$ cat src/rtl/tdm_demux8_pkg.sv
// Shared types for the TDM receive path and its slot counter.
// Holds the FSM state type, slot width helper and default lane count.
package tdm_pkg;

  typedef enum logic {
    IDLE,
    COLLECT
  } state_e;

  localparam int DEFAULT_LANES = 8;

  function automatic int slot_w(input int lanes);
    return $clog2(lanes);
  endfunction

endpackage

$ cat src/rtl/tdm_demux8_if.sv
// Serial-in / word-out bundle of the TDM demultiplexer.
// master: transmitter + word consumer; slave: the demux itself.
interface tdm_demux8_if
  import tdm_pkg::*;
#(
  parameter int LANES = DEFAULT_LANES,
  parameter int SEL_W = slot_w(LANES)
);

  logic             in;
  logic             in_valid;
  logic             in_ready;
  logic             frame_start;
  logic [LANES-1:0] out;
  logic             out_valid;
  logic             out_ready;
  logic [SEL_W-1:0] sel;
  logic             frame_err;

  modport master (
    output in,
    output in_valid,
    output frame_start,
    output out_ready,
    input  in_ready,
    input  out,
    input  out_valid,
    input  sel,
    input  frame_err
  );

  modport slave (
    input  in,
    input  in_valid,
    input  frame_start,
    input  out_ready,
    output in_ready,
    output out,
    output out_valid,
    output sel,
    output frame_err
  );

endinterface

$ cat src/rtl/tdm_demux8_slot_counter.sv
// Mod-LANES slot counter, shared with the transmit-side mux select.
// Ports: clk_i, rst_i, inc_i, load0_i (restart at slot 0), cnt_o, wrap_o.
module tdm_slot_counter
  import tdm_pkg::*;
#(
  parameter int LANES = DEFAULT_LANES,
  parameter int SEL_W = slot_w(LANES)
) (
  input  logic             clk_i,
  input  logic             rst_i,
  input  logic             inc_i,
  input  logic             load0_i,
  output logic [SEL_W-1:0] cnt_o,
  output logic             wrap_o
);

  logic [SEL_W-1:0] cnt_q;
  logic [SEL_W-1:0] cnt_d;
  logic [SEL_W-1:0] base;

  // load0 re-bases the count at slot 0 before the increment,
  // so a restart beat lands in slot 0 and leaves the count at 1.
  assign base   = load0_i ? '0 : cnt_q;
  assign wrap_o = inc_i && (base == SEL_W'(LANES - 1));
  assign cnt_o  = cnt_q;

  always_comb begin
    cnt_d = cnt_q;
    if (inc_i) begin
      cnt_d = wrap_o ? '0 : base + SEL_W'(1);
    end else if (load0_i) begin
      cnt_d = '0;
    end
  end

  always_ff @(posedge clk_i) begin
    if (rst_i) begin
      cnt_q <= '0;
    end else begin
      cnt_q <= cnt_d;
    end
  end

endmodule

$ cat src/rtl/tdm_demux8.sv
// 1:LANES time-division demux: serial beats in, assembled word out.
// Ports: clk, rst (sync, high), bus (slave side of tdm_demux8_if).
module tdm_demux8
  import tdm_pkg::*;
#(
  parameter int LANES     = DEFAULT_LANES,
  parameter bit LSB_FIRST = 1'b1
) (
  input logic         clk,
  input logic         rst,
  tdm_demux8_if.slave bus
);

  localparam int SEL_W = slot_w(LANES);

  state_e state_q, state_d;

  logic [LANES-1:0] asm_q, asm_d;
  logic [LANES-1:0] out_q, out_d;
  logic             ov_q, ov_d;
  logic             err_q, err_d;
  logic [LANES-1:0] word;

  logic [SEL_W-1:0] sel;
  logic [SEL_W-1:0] slot;
  logic [SEL_W-1:0] lane;
  logic             last;
  logic             acc;
  logic             inc;
  logic             load0;
  logic             wrap;

  // Only the final beat can stall: it needs the output register free.
  assign last  = (state_q == COLLECT) && (sel == SEL_W'(LANES - 1));
  assign bus.in_ready = !(last && ov_q && !bus.out_ready);

  assign acc   = bus.in_valid && bus.in_ready;
  assign load0 = acc && bus.frame_start;
  assign inc   = acc && ((state_q == COLLECT) || bus.frame_start);

  assign slot  = load0 ? '0 : sel;
  assign lane  = LSB_FIRST ? slot : SEL_W'(LANES - 1) - slot;

  tdm_slot_counter #(
    .LANES (LANES),
    .SEL_W (SEL_W)
  ) u_cnt (
    .clk_i   (clk),
    .rst_i   (rst),
    .inc_i   (inc),
    .load0_i (load0),
    .cnt_o   (sel),
    .wrap_o  (wrap)
  );

  always_comb begin
    state_d = state_q;
    asm_d   = asm_q;
    out_d   = out_q;
    ov_d    = ov_q;
    word    = asm_q;

    if (inc) begin
      // A frame_start beat drops whatever partial word was held.
      if (load0) begin
        word = '0;
      end
      word[lane] = bus.in;
      asm_d = word;
    end

    // Completion wins over drain: no bubble when both coincide.
    if (wrap) begin
      out_d = word;
      asm_d = '0;
      ov_d  = 1'b1;
    end else if (ov_q && bus.out_ready) begin
      ov_d  = 1'b0;
    end

    err_d = acc && (bus.frame_start ? (state_q == COLLECT)
                                    : (state_q == IDLE));

    unique case (state_q)
      IDLE:    if (load0) state_d = COLLECT;
      COLLECT: if (wrap)  state_d = IDLE;
      default: state_d = IDLE;
    endcase
  end

  always_ff @(posedge clk) begin
    if (rst) begin
      state_q <= IDLE;
      asm_q   <= '0;
      out_q   <= '0;
      ov_q    <= 1'b0;
      err_q   <= 1'b0;
    end else begin
      state_q <= state_d;
      asm_q   <= asm_d;
      out_q   <= out_d;
      ov_q    <= ov_d;
      err_q   <= err_d;
    end
  end

  assign bus.out       = out_q;
  assign bus.out_valid = ov_q;
  assign bus.sel       = sel;
  assign bus.frame_err = err_q;

endmodule

$ cat src/flat_wrapper.sv
// flat-port wrapper written by rule: the top's interface ports become plain ports
module tdm_demux8_flat import tdm_pkg::*;
#(
  parameter int LANES     = DEFAULT_LANES,
  parameter bit LSB_FIRST = 1'b1
)
  (clk, rst, bus_in, bus_in_valid, bus_frame_start, bus_out_ready, bus_in_ready, bus_out, bus_out_valid, bus_sel, bus_frame_err);
  tdm_demux8_if #(.LANES(LANES)) bus_i ();
  input logic clk;
  input logic rst;
  input wire logic [$bits(bus_i.in)-1:0] bus_in;
  input wire logic [$bits(bus_i.in_valid)-1:0] bus_in_valid;
  input wire logic [$bits(bus_i.frame_start)-1:0] bus_frame_start;
  input wire logic [$bits(bus_i.out_ready)-1:0] bus_out_ready;
  output wire logic [$bits(bus_i.in_ready)-1:0] bus_in_ready;
  output wire logic [$bits(bus_i.out)-1:0] bus_out;
  output wire logic [$bits(bus_i.out_valid)-1:0] bus_out_valid;
  output wire logic [$bits(bus_i.sel)-1:0] bus_sel;
  output wire logic [$bits(bus_i.frame_err)-1:0] bus_frame_err;
  assign bus_i.in = bus_in;
  assign bus_i.in_valid = bus_in_valid;
  assign bus_i.frame_start = bus_frame_start;
  assign bus_i.out_ready = bus_out_ready;
  assign bus_in_ready = bus_i.in_ready;
  assign bus_out = bus_i.out;
  assign bus_out_valid = bus_i.out_valid;
  assign bus_sel = bus_i.sel;
  assign bus_frame_err = bus_i.frame_err;
  tdm_demux8 #(.LANES(LANES), .LSB_FIRST(LSB_FIRST)) u_core (.clk(clk), .rst(rst), .bus(bus_i));
endmodule
$ cat config.mk
export PLATFORM = asap7
export DESIGN_NAME = tdm_demux8_flat
export DESIGN_NICKNAME = d
export VERILOG_FILES = /design/src/rtl/tdm_demux8_pkg.sv /design/src/rtl/tdm_demux8_if.sv /design/src/rtl/tdm_demux8_slot_counter.sv /design/src/rtl/tdm_demux8.sv /design/src/flat_wrapper.sv
export SDC_FILE = /design/constraint.sdc
export NUM_CORES = 1
export LEC_CHECK = 0
export ABC_AREA = 1
export BUFFER_PORTS_ARGS = -buffer_cell BUFx2_ASAP7_75t_R
export CAP_MARGIN = 20
export CORE_AREA = 1 1 6.7 8.3
export CORNER = WC
export CTS_CLUSTER_DIAMETER = 15
export DETAILED_ROUTE_END_ITERATION = 10
export DIE_AREA = 0 0 7.7 9.3
export PLACE_DENSITY_LB_ADDON = 0.05
export SYNTH_ARGS = -nofsm -noshare
export SYNTH_HDL_FRONTEND = slang
export SYNTH_SLANG_ARGS = --single-unit
$ cat constraint.sdc
# times in ps, capacitances in fF
create_clock -name clk -period 615 [get_ports clk]
set_input_delay 92.25 -clock clk [delete_from_list [all_inputs] [get_ports clk]]
set_output_delay 92.25 -clock clk [all_outputs]
set_load 2 [all_outputs]
# Word level (Yosys, flattened, before mapping)
# Cells that the tools add are included.
[totals]
out_inout_bits = 14
wordCells = 42
in_bits = 6
register_bits = 22
[classes]
eq_ne = 2
n_mux = 15
bitwise_logic = 1
addsub = 1
reduce_logical = 15
order_cmp = 2
[ops]
columns = ["operator", "count"]
rows = [
  ["8-bit two-way mux", 3],
  ["1-bit logical AND", 10],
  ["3-bit two-way mux", 3],
  ["8-bit bitwise mux", 1],
  ["3-bit == test, second input constant", 2],
  ["1-bit two-way mux", 6],
  ["3-bit by 4-bit < comparator with 1-bit output, second input constant", 1],
  ["3-bit by 1-bit adder with 3-bit output, second input constant", 1],
  ["1-bit demux with 3-bit select", 1],
  ["3-bit by 1-bit >= comparator with 1-bit output, second input constant", 1],
  ["1-bit logical NOT", 2],
  ["1-bit one-hot mux with 2 select lines", 1],
  ["2-bit nonzero test", 1],
  ["2-bit OR reduction", 1],
  ["1-bit logical OR", 1],
  ["1-bit inverter", 1],
]

# Logic depth before layout (Yosys ltp)
# Gate-level depths: netlist of the first run.
[logic_depth]
word_depth = 14
ltp_mapped = 11
ltp_nobuf = 9

# Modules after synthesis
# From an unflattened synthesis of the first run, not the netlist that was laid out.
[unflattened]
hier_cells = 160
area_unflattened_um2 = 19.552
[by_module_without_submodules]
columns = ["module", "area_each_um2", "instances", "cells_each", "seq_area_each_um2"]
rows = [
  ["tdm_demux8", 16.840, 1, 139, 5.540],
  ["tdm_slot_counter", 2.712, 1, 21, 0.875],
]

# Least setup slack after synthesis of the first run
# No wires, ideal clock.
[synth_path]
path_type = "reg-to-reg"
from = "register u_core.u_cnt.cnt_q[1], in the netlist u_core.u_cnt.cnt_o[1]"
to = "register u_core.out_q[2], in the netlist u_core.bus.out[2]"
setup_slack_ps = 154.0
stages_incl_launch_ff = 11
required_time_ps = 585.2
path_buffers = 1
t_arrival_ps = 431.2
period_less_slack_ps = 461.0
setup_time_ps = 29.8
path_cell_list = "DFFHQNx1 > NOR2x2 > NAND2x1 > OAI21x1 > NOR2x2 > INVx3 > NAND2x2 > NOR2x1 > AO21x2 > BUFx6f > OAI22x1"
[synth_via]
elab_chain_len = 14
elab_cells_between_ends = 20
cone_classes = "order compare (2); eq/ne (2); mux (7); reduce/logical (9)"
[synth_lines]
columns = ["item", "line_no", "rtl"]
rows = [
  ["from (decl)", "tdm_demux8_slot_counter.sv:17", "logic [SEL_W-1:0] cnt_q;"],
  ["from (signal assigned)", "tdm_demux8_slot_counter.sv:40", "cnt_q <= cnt_d;"],
  ["3-bit == test", "tdm_demux8.sv:34", "assign last = (state_q == COLLECT) && (sel == SEL_W'(LANES - 1));"],
  ["1-bit logical AND", "tdm_demux8.sv:34", ""],
  ["1-bit logical AND (2 in series)", "tdm_demux8.sv:35", "assign bus.in_ready = !(last && ov_q && !bus.out_ready);"],
  ["1-bit logical NOT", "tdm_demux8.sv:35", ""],
  ["1-bit logical AND", "tdm_demux8.sv:37", "assign acc = bus.in_valid && bus.in_ready;"],
  ["1-bit logical AND", "tdm_demux8.sv:38", "assign load0 = acc && bus.frame_start;"],
  ["3-bit two-way mux", "tdm_demux8_slot_counter.sv:23, tdm_demux8.sv:41", ""],
  ["3-bit by 4-bit < comparator with 1-bit output (not written as such) / 3-bit by 1-bit >= comparator with 1-bit output (equally long branches)", "tdm_demux8.sv:68", "word[lane] = bus.in;"],
  ["1-bit logical AND (not written as such)", "tdm_demux8.sv:68", ""],
  ["1-bit two-way mux (not written as such)", "tdm_demux8.sv:68", ""],
  ["1-bit demux with 3-bit select", "tdm_demux8.sv:68", ""],
  ["8-bit bitwise mux", "tdm_demux8.sv:68", ""],
  ["8-bit two-way mux", "tdm_demux8.sv:63", "if (inc) begin"],
  ["to (signal assigned)", "tdm_demux8.sv:101", "out_q <= out_d;"],
  ["to (decl)", "tdm_demux8.sv:19", "logic [LANES-1:0] out_q, out_d;"],
]
# Parallel ways exist; a longest one is shown, timed or not. The select of a mux whose other input is x is not followed.
# A chain may end at the register's enable or synchronous reset.

# Worst setup path in the final report of the first run
[layout_path]
from = "register u_core.u_cnt.cnt_q[2], in the netlist u_core.u_cnt.cnt_o[2]"
to = "register u_core.out_q[7], in the netlist u_core.bus.out[7]"
# Same word-level chain as after synthesis.

==> impl_metrics.json, run 1 <==
{
  "holdBufCountCts": 0,
  "diodes": 0,
  "grt_pass1_vias": 1147,
  "cts_tree": "built",
  "drc": 0,
  "area_growth_pct": 13.87,
  "fin_skew_ps": 6.116,
  "min_path_cells": 2,
  "cp.required_ps": 664,
  "gr-usage-m2_pct": 10.63,
  "top_usage_layer": "M3",
  "cts.sinks": 21,
  "firstDrtPassIters": 2,
  "ant_nets": 0,
  "syn_inst": 137,
  "worstSetupStartpointType": "register",
  "wl_m2_um": 104,
  "rows": 26,
  "seq_area_um2": 6.124,
  "status": "finished, final reports clean",
  "final_hold_viol_count": 0,
  "total_leakage_power_nw": 231.1,
  "cts.path.max_buffers": 2,
  "chipWidth_um": 7.700,
  "multi_input_area_um2": 8.923,
  "tns_ps": 0,
  "syn_area_um2": 17.35,
  "cp.buffers_inverters": 2,
  "power.density_mw_per_mm2": 3016,
  "drt_iter0_drc": 25,
  "grt_max_degree": 14,
  "via_per_inst": 5.434,
  "fillers": 221,
  "critical_path.top_delay_family": "simple AND/OR/NAND/NOR gates",
  "gp_congestion": 0.4835,
  "start_util_pct": 43.59,
  "arrival_ps": 578,
  "cp_slowest_cell": "DFFHQNx1",
  "most-common-layout-cells": "26 x INVx1, 22 x BUFx2, 21 x DFFHQNx1",
  "fin_total_pwr_w": 0.00005958,
  "ios": 20,
  "ys_seq_elements": 21,
  "max_slew_margin_pct": 43.93,
  "nets": 160,
  "portBuffers": 19,
  "routed_wirelength_um": 291,
  "grt_usage_pct": 5.470,
  "worst_slew_pin_slew_ps": 179.4,
  "cts-root-buf": "BUFx2",
  "cts_made_buffers": 3,
  "yosysWarnings": 1,
  "overflow": 0,
  "post-cts-setup-buffers": 0,
  "htreeDepth": 1,
  "hpwl_um": 232.4,
  "syn_avg_cell_area_um2": 0.1266,
  "fin_crit_sh_pct": 85.93,
  "ir_drop_mv": 1.110,
  "use_m4_pct": 1.276,
  "crit_type": "register to register",
  "path_cells": "INVx6, NAND2x1, OAI21x1, NOR2x2, INVx3, NAND2x2, NOR3x2, NAND2x1, OAI22x1",
  "cts_resized": 0,
  "routedWlPerCell_um": 1.420,
  "m4_length_um": 11,
  "rr_worst_depth": 9,
  "crit_path_frequent_cell": "NAND2x1",
  "rsz0062_at_grt": "no",
  "wl_m3_um": 155,
  "endpoint_kind": "register",
  "grt_pass1_wl_um": 498,
  "fmax_mhz": 1892,
  "syn_nets": 143,
  "final_util_pct": 49.63,
  "core_um2": 39.80,
  "min_period_ps": 528.5,
  "worst-path-max-fanout": 13,
  "cp.depth": 9,
  "dieArea_um2": 71.61,
  "die_h_um": 9.300,
  "final_common_cell": "INVx1",
  "synth.distinct_cells": 29,
  "report.final.slew_viol_count": 0,
  "cp_slowest_stage_delay_ps": 144,
  "ys_seq_area_share_pct": 35.29,
  "holdWs_ps": 31.11,
  "insertion_delay_ps": 71,
  "report.final.setup_viol": 0,
  "vias": 1114,
  "maxCapViolCount": 0,
  "drive_gt1_share_pct": 26.14,
  "clkTransAtPathRegs_ps": 57,
  "hp-class": "input pin to register",
  "m3_usage_pct": 11.51
}
==> sequential cells by signal, summed over array words and instances, names as in the netlist <==
register / cells
u_core.bus.out_valid: 1
u_core.bus.frame_err: 1
u_core.asm_q: 7
u_core.bus.out: 8
u_core.state_q: 1
u_core.u_cnt.cnt_o: 3
==> synth_stat cells, drive strengths merged <==
cell type,count,area share (%)
INV,29,8.0
DFFHQN,21,35
NOR2,21,11
NAND2,13,6.9
AOI21,10,6.7
OAI21,10,6.7
BUF,7,5.3
OAI22,5,4.2
AO21,3,1.6
NOR3,3,3.5
OA211,3,2.0
AND2,2,1.0
AND3,2,1.0
OA21,2,1.2
AND4,1,0.59
AO31,1,1.3
AOI211,1,1.0
NAND3,1,0.92
OR3,1,0.50
XOR2,1,0.92
==> routing by layer <==
metal	part of all wire [%]	vias to the layer above
M1	-	459
M2	36	601
M3	53	35
M4	3.8	19
M5	6.5	0
M6	0	0
M7	0	-
==> through the flow <==
stage / std cells / cell area (µm²) / worst slack, ps
5_1_grt: 205 / 19.76 / 62.83
3_3_place_gp: 201 / 19.33 / 106.6
4_1_cts: 205 / 19.76 / 85.37
6_report: 205 / 19.76 / 86.51
3_5_place_dp: 201 / 19.33 / 97.42
2_1_floorplan: 137 / 17.35 / 154.0
==> where the power goes <==
group	total (W)	internal (W)	switching, W
logic	0.00000739	0.00000238	0.00000484
clock network	0.0000193	0.00000929	0.0000100
registers	0.0000329	0.0000322	0.000000566
==> cells by family after synthesis <==
family          share of synthesized area, %
compound gates                         24.79
xor+xnor                              0.9244
simple gates                           25.71
flops                                  35.29
buf+inv                                13.28
==> worst paths after layout <==
kind / start / end / slack (ps)
hold / removal: rst / u_core.state_q / 31
hold reg to reg: u_core.bus.out[3] / u_core.bus.out[3] / 75
setup / recovery: u_core.u_cnt.cnt_o[2] / u_core.bus.out[7] / 87
setup reg to reg: u_core.u_cnt.cnt_o[2] / u_core.bus.out[7] / 87
==> area by class of cell <==
| cell class | instances | area share [%] |
|---|---|---|
| tap | 52 | 7.675 |
| timing repair buffer | 19 | 7.011 |
| clock buffer | 4 | 2.140 |
| inverter | 29 | 7.011 |
| sequential | 21 | 31.00 |
| multi-input combinational | 80 | 45.17 |
==> worst reg2reg max path: stages, from the launching register on <==
cell and delay [ps]:
DFFHQNx1 144, INVx6 35, NAND2x1 21, OAI21x1 55
NOR2x2 53, INVx3 32, NAND2x2 25, NOR3x2 58
NAND2x1 54, OAI22x1 30
(Power assumes the default switching activity.)
==> run 2: changes to the inputs <==
--- a/config.mk
+++ b/config.mk
@@ -8,11 +8,11 @@
 export ABC_AREA = 1
 export BUFFER_PORTS_ARGS = -buffer_cell BUFx2_ASAP7_75t_R
 export CAP_MARGIN = 20
-export CORE_AREA = 1 1 6.7 8.3
+export CORE_AREA = 1 1 7.1 7.9
 export CORNER = WC
 export CTS_CLUSTER_DIAMETER = 15
 export DETAILED_ROUTE_END_ITERATION = 10
-export DIE_AREA = 0 0 7.7 9.3
+export DIE_AREA = 0 0 8.1 8.9
 export PLACE_DENSITY_LB_ADDON = 0.05
 export SYNTH_ARGS = -nofsm -noshare
 export SYNTH_HDL_FRONTEND = slang
==> run 2 against run 1 <==
  * Clock skew shrank 0.99 ps
  * Largest cell class unchanged
  * Worst hold slack better by 2.6 ps
  * Via count up 2.3%
  * Global-route usage is essentially flat
  * Critical endpoint is now u_core.bus.out[6]
  * Worst setup slack got worse by 3.8 ps
  * First-iteration DRC count decreased by 100%
  * Fmax shrank 0.72%
==> impl_metrics.json, run 2 (synthesized netlist as in run 1, its figures left out) <==
{
  "status": "finished, final reports clean",
  "ir_drop_mv": 0.6012,
  "diodes": 0,
  "drive_gt1_share_pct": 26.14,
  "placed_cell_area_um2": 19.27,
  "htreeDepth": 1,
  "most-common-layout-cells": "26 x INVx1, 23 x BUFx2, 21 x DFFHQNx1",
  "fin_crit_sh_pct": 86.55,
  "via_per_inst": 5.616,
  "design_area_um2": 19.57,
  "report.final.slew_viol_count": 0,
  "crit_type": "register to register",
  "ant_nets": 0,
  "cts.path.max_buffers": 2,
  "nets": 160,
  "overflow": 0,
  "cp.required_ps": 664,
  "core_um2": 40.82,
  "worst-path-max-fanout": 13,
  "place_ws_ps": 95.76,
  "final_hold_viol_count": 0,
  "fin_ws_ps": 82.69,
  "start_util_pct": 42.50,
  "grt_pass1_vias": 1042,
  "vias": 1140,
  "endpoint_kind": "register",
  "cts.sinks": 21,
  "crit_path_frequent_cell": "NAND2x1",
  "cp_slowest_stage_delay_ps": 142,
  "insertion_delay_ps": 69,
  "routedWlPerCell_um": 1.433,
  "die_h_um": 8.900,
  "rows": 25,
  "holdBufCountCts": 0,
  "grt_max_degree": 14,
  "area_growth_pct": 12.77,
  "drt_iter0_drc": 0,
  "cts_resized": 0,
  "cts_tree": "built",
  "report.final.setup_viol": 0,
  "drc": 0,
  "min_period_ps": 532.3,
  "routed_wirelength_um": 291,
  "portBuffers": 19,
  "worst_slew_pin_slew_ps": 171.9,
  "cts-root-buf": "BUFx2",
  "path_cells": "INVx6, NAND2x1, OAI21x1, NOR2x2, INVx3, NAND2x2, NOR3x2, NAND2x1, OAI22x1",
  "maxCapViolCount": 0,
  "tns_ps": 0,
  "post-cts-setup-buffers": 0,
  "firstDrtPassIters": 1,
  "hpwl_um": 224.6,
  "chipWidth_um": 8.100,
  "fin_skew_ps": 5.131,
  "largest_reg_flops": 8,
  "max_slew_margin_pct": 46.28,
  "grt_usage_pct": 5.424,
  "ios": 20,
  "worstSetupStartpointType": "register",
  "hp-class": "input pin to register",
  "dieArea_um2": 72.09,
  "fmax_mhz": 1879,
  "gp_congestion": 0.4784,
  "grt_pass1_wl_um": 480,
  "power.density_mw_per_mm2": 2817,
  "final_common_cell": "INVx1",
  "clkTransAtPathRegs_ps": 55,
  "arrival_ps": 581,
  "total_leakage_power_nw": 227.8,
  "cts_made_buffers": 3,
  "cp_slowest_cell": "DFFHQNx1",
  "rsz0062_at_grt": "no"
}
==> run 2: cell count changes in the layout (fill, tap and decap cells not counted) <==
cell and change:
BUFx2 +1, BUFx10 -1
==> run 2: layout make-up <==
cell class / count / area (µm²)
tap: 50 / 1.458
sequential: 21 / 6.124
fill: 221 / 21.26
inverter: 29 / 1.385
multi-input combinational: 80 / 8.923
timing repair buffer: 19 / 1.385
clock buffer: 4 / 0.2916
==> run 2: per-stage QoR <==
| stage | total power, W | util [%] | cells | hold WS [ps] |
|---|---|---|---|---|
| floorplan | 0.00004078 | - | 137 | 74.27 |
| global placement | 0.00004166 | 47.21 | 199 | 76.74 |
| detailed placement | 0.00004168 | 47.21 | 199 | 77.78 |
| CTS | 0.00005539 | 47.93 | 203 | 30.67 |
| global route | 0.00005658 | 47.93 | 203 | 30.29 |
| finish | 0.00005511 | 47.93 | 203 | 33.68 |
==> run 2: metal layers <==
metal | wire [µm] | track usage [%] | vias to the layer above
M7 | 0 | 0 | -
M6 | 0 | 0 | 0
M5 | 16 | 3.053 | 0
M4 | 14 | 1.425 | 18
M3 | 146 | 10.92 | 37
M2 | 114 | 11.08 | 626
M1 | - | - | 459
==> run 2: path summary, 6_finish.rpt <==
path	start	endpoint	slack, ps	cells past startpoint
hold reg to reg	u_core.bus.out[3]	u_core.bus.out[3]	76	1
setup reg to reg	u_core.u_cnt.cnt_o[2]	u_core.bus.out[6]	83	9
setup / recovery	u_core.u_cnt.cnt_o[2]	u_core.bus.out[6]	83	9
hold / removal	rst	u_core.state_q	34	2
==> run 2: power breakdown <==
| part | switching (W) | internal (W) | total (W) |
|---|---|---|---|
| Clock | 0.00000968 | 0.00000517 | 0.0000148 |
| Sequential | 0.000000562 | 0.0000322 | 0.0000329 |
| Combinational | 0.00000486 | 0.00000238 | 0.00000741 |
| Total | 0.0000151 | 0.0000398 | 0.0000551 |
==> run 2: worst max-delay path, delay by kind of cell, from the launching register on <==
| family | cells | cell delay [ps] |
|---|---|---|
| buffers and inverters | 2 | 67 |
| AO/OA/AOI/OAI | 2 | 85 |
| flip-flops | 1 | 142 |
| AND/OR/NAND/NOR | 5 | 210 |
==> run 3: changes to the inputs <==
--- a/config.mk
+++ b/config.mk
@@ -8,12 +8,14 @@
 export ABC_AREA = 1
 export BUFFER_PORTS_ARGS = -buffer_cell BUFx2_ASAP7_75t_R
 export CAP_MARGIN = 20
-export CORE_AREA = 1 1 7.1 7.9
+export CORE_AREA = 1 1 7.4 8.3
 export CORNER = WC
 export CTS_CLUSTER_DIAMETER = 15
 export DETAILED_ROUTE_END_ITERATION = 10
-export DIE_AREA = 0 0 8.1 8.9
+export DIE_AREA = 0 0 8.4 9.3
 export PLACE_DENSITY_LB_ADDON = 0.05
 export SYNTH_ARGS = -nofsm -noshare
 export SYNTH_HDL_FRONTEND = slang
+export SYNTH_HIERARCHICAL = 1
+export SYNTH_MINIMUM_KEEP_SIZE = 0
 export SYNTH_SLANG_ARGS = --single-unit
==> run 3 against run 2 <==
  * Highest routed layer unchanged
  * Fmax is 8.0% lower
  * First-iteration DRC count grew 24
  * Critical path depth increased by 3
  * Routed wire length rose by 12%
  * Count of clock-buffer cells in the layout down 1
  * Global-route usage rose by 0.17 points
  * Combinational power up 25%
  * Sequential cell count increased by 1
  * Die area increased by 8.4%
  * Clock power decreased by 9%
  * Critical path type unchanged
==> impl_metrics.json, run 3 <==
{
  "diodes": 0,
  "worst-path-max-fanout": 10,
  "nets": 188,
  "start_util_pct": 43.71,
  "synth_commonest_cells": "22 x DFFHQNx1, 22 x INVx1, 19 x NOR2x1",
  "hpwl_um": 266.5,
  "wl_m3_um": 154,
  "drc": 0,
  "chipWidth_um": 8.400,
  "clkTransAtPathRegs_ps": 55,
  "ios": 20,
  "max_slew_margin_pct": 66.52,
  "arrival_ps": 628,
  "m4_length_um": 19,
  "via_per_inst": 5.349,
  "synth_top_area_cell": "DFFHQNx1",
  "cts-root-buf": "BUFx2",
  "core_um2": 44.73,
  "rows": 26,
  "report.final.setup_viol": 0,
  "rsz0062_at_grt": "no",
  "endpoint_kind": "register",
  "cts.sinks": 22,
  "grt_max_degree": 12,
  "status": "finished, final reports clean",
  "holdBufCountCts": 0,
  "portBuffers": 19,
  "crit_type": "register to register",
  "synth_top_area_share_pct": 32.81,
  "syn_nets": 166,
  "grt_usage_pct": 5.598,
  "drt_iter0_drc": 24,
  "die_h_um": 9.300,
  "ir_drop_mv": 0.5581,
  "tns_ps": 0,
  "ant_nets": 0,
  "fmax_mhz": 1728,
  "most-common-layout-cells": "26 x BUFx2, 22 x INVx1, 22 x DFFHQNx1",
  "yosysWarnings": 34,
  "dieArea_um2": 78.12,
  "dp_cells": 229,
  "synth.distinct_cells": 24,
  "cts.path.max_buffers": 2,
  "maxCapViolCount": 0,
  "firstDrtPassIters": 2,
  "cts_made_buffers": 3,
  "gp_congestion": 0.5002,
  "min_period_ps": 578.8,
  "ys_seq_elements": 22,
  "hp-class": "input pin to register",
  "insertion_delay_ps": 69,
  "htreeDepth": 1,
  "ys.flop_type": "DFFHQNx1",
  "fin_crit_sh_pct": 94.11,
  "report.final.slew_viol_count": 0,
  "worst_slew_pin_slew_ps": 107.1,
  "syn_area_um2": 19.55,
  "cts_tree": "built",
  "grt_pass1_vias": 1261,
  "ys_seq_area_share_pct": 32.81,
  "post-cts-setup-buffers": 0,
  "grt_pass1_wl_um": 554,
  "async_flop_share_pct": 0,
  "syn_avg_cell_area_um2": 0.1222,
  "power.density_mw_per_mm2": 2536,
  "syn_inst": 160,
  "final_common_cell": "BUFx2",
  "cp.required_ps": 664,
  "drive_gt1_share_pct": 30.56,
  "finalNonFillerCells": 232,
  "vias": 1241,
  "min_path_cells": 3,
  "fin_skew_ps": 5.347,
  "routed_wirelength_um": 327,
  "synth_area_leaders": "DFFHQNx1 33%, NOR2x1 8.5%, AOI21x1 8.4%",
  "area_growth_pct": 14.47,
  "cts_resized": 0,
  "routedWlPerCell_um": 1.409,
  "wl_m2_um": 143,
  "final_hold_viol_count": 0,
  "holdWs_ps": 70.78,
  "rr_worst_depth": 12,
  "worstSetupStartpointType": "register",
  "total_leakage_power_nw": 265.7,
  "overflow": 0
}
run 3: cell types whose count changed after synthesis, moves of 4 or more:
cell / change
AO21x1: +8
INVx1: -4
OAI22x1: -4
NAND2x1: +6
OA21x2: +5
AOI21x1: +4
run 3: worst max-delay path: stages, from the launching register on:
cell and delay, ps:
DFFHQNx1 95, INVx3 43, AND2x2 40, NAND2x1 14, OAI21x1 41, NOR2x1 59
NOR2x2 37, NAND3x2 26, NOR2x1 37, INVx1 47, NOR2x1 58, OAI21x1 39
NAND2x2 20
run 3: area by class of cell:
type                    count  area (µm²)
repair buffers             23       1.677
well taps                  52       1.516
clock buffers               3      0.2187
inverters                  29       1.429
fillers                   260       22.35
multi-input cells         103       11.12
flip-flops and latches     22       6.415
run 3: metrics by stage:
step | power, W | instance area [µm²] | worst slack, ps | util, %
4_1_cts | 0.00005726 | 22.38 | 34.94 | 50.03
2_1_floorplan | 0.00004332 | 19.55 | 11.05 | -
6_report | 0.00005675 | 22.38 | 36.21 | 50.03
5_1_grt | 0.00005856 | 22.38 | 9.909 | 50.03
3_3_place_gp | 0.00004489 | 22.16 | 54.50 | 49.54
3_5_place_dp | 0.00004489 | 22.16 | 44.56 | 49.54
run 3: routing by layer:
| metal | vias to the layer above | part of all wire [%] | GRT usage [%] |
|---|---|---|---|
| M7 | - | 0 | 0 |
| M6 | 0 | 0 | 0 |
| M5 | 0 | 2.8 | 1.855 |
| M4 | 11 | 5.8 | 2.116 |
| M3 | 37 | 47 | 10.57 |
| M2 | 651 | 44 | 12.84 |
| M1 | 542 | - | - |
run 3: logic make-up after synthesis:
family / synth area share (%)
flops: 32.81
buf+inv: 10.29
compound gates: 26.17
simple gates: 30.72
run 3: worst paths after layout:
check	from	slack, ps	endpoint
worst max-delay path	u_core/u_cnt/cnt_o[1]	36	u_core/bus.out[5]
worst min-delay path	rst	71	u_core/bus.out[7]
worst max register to register	u_core/u_cnt/cnt_o[1]	36	u_core/bus.out[5]
worst min register to register	u_core/bus.out[2]	77	u_core/bus.out[2]
run 3: power breakdown:
part	internal [W]	total (W)	switching, W
clock network	0.00000396	0.0000134	0.00000939
logic	0.00000275	0.00000924	0.00000629
registers	0.0000337	0.0000341	0.000000363
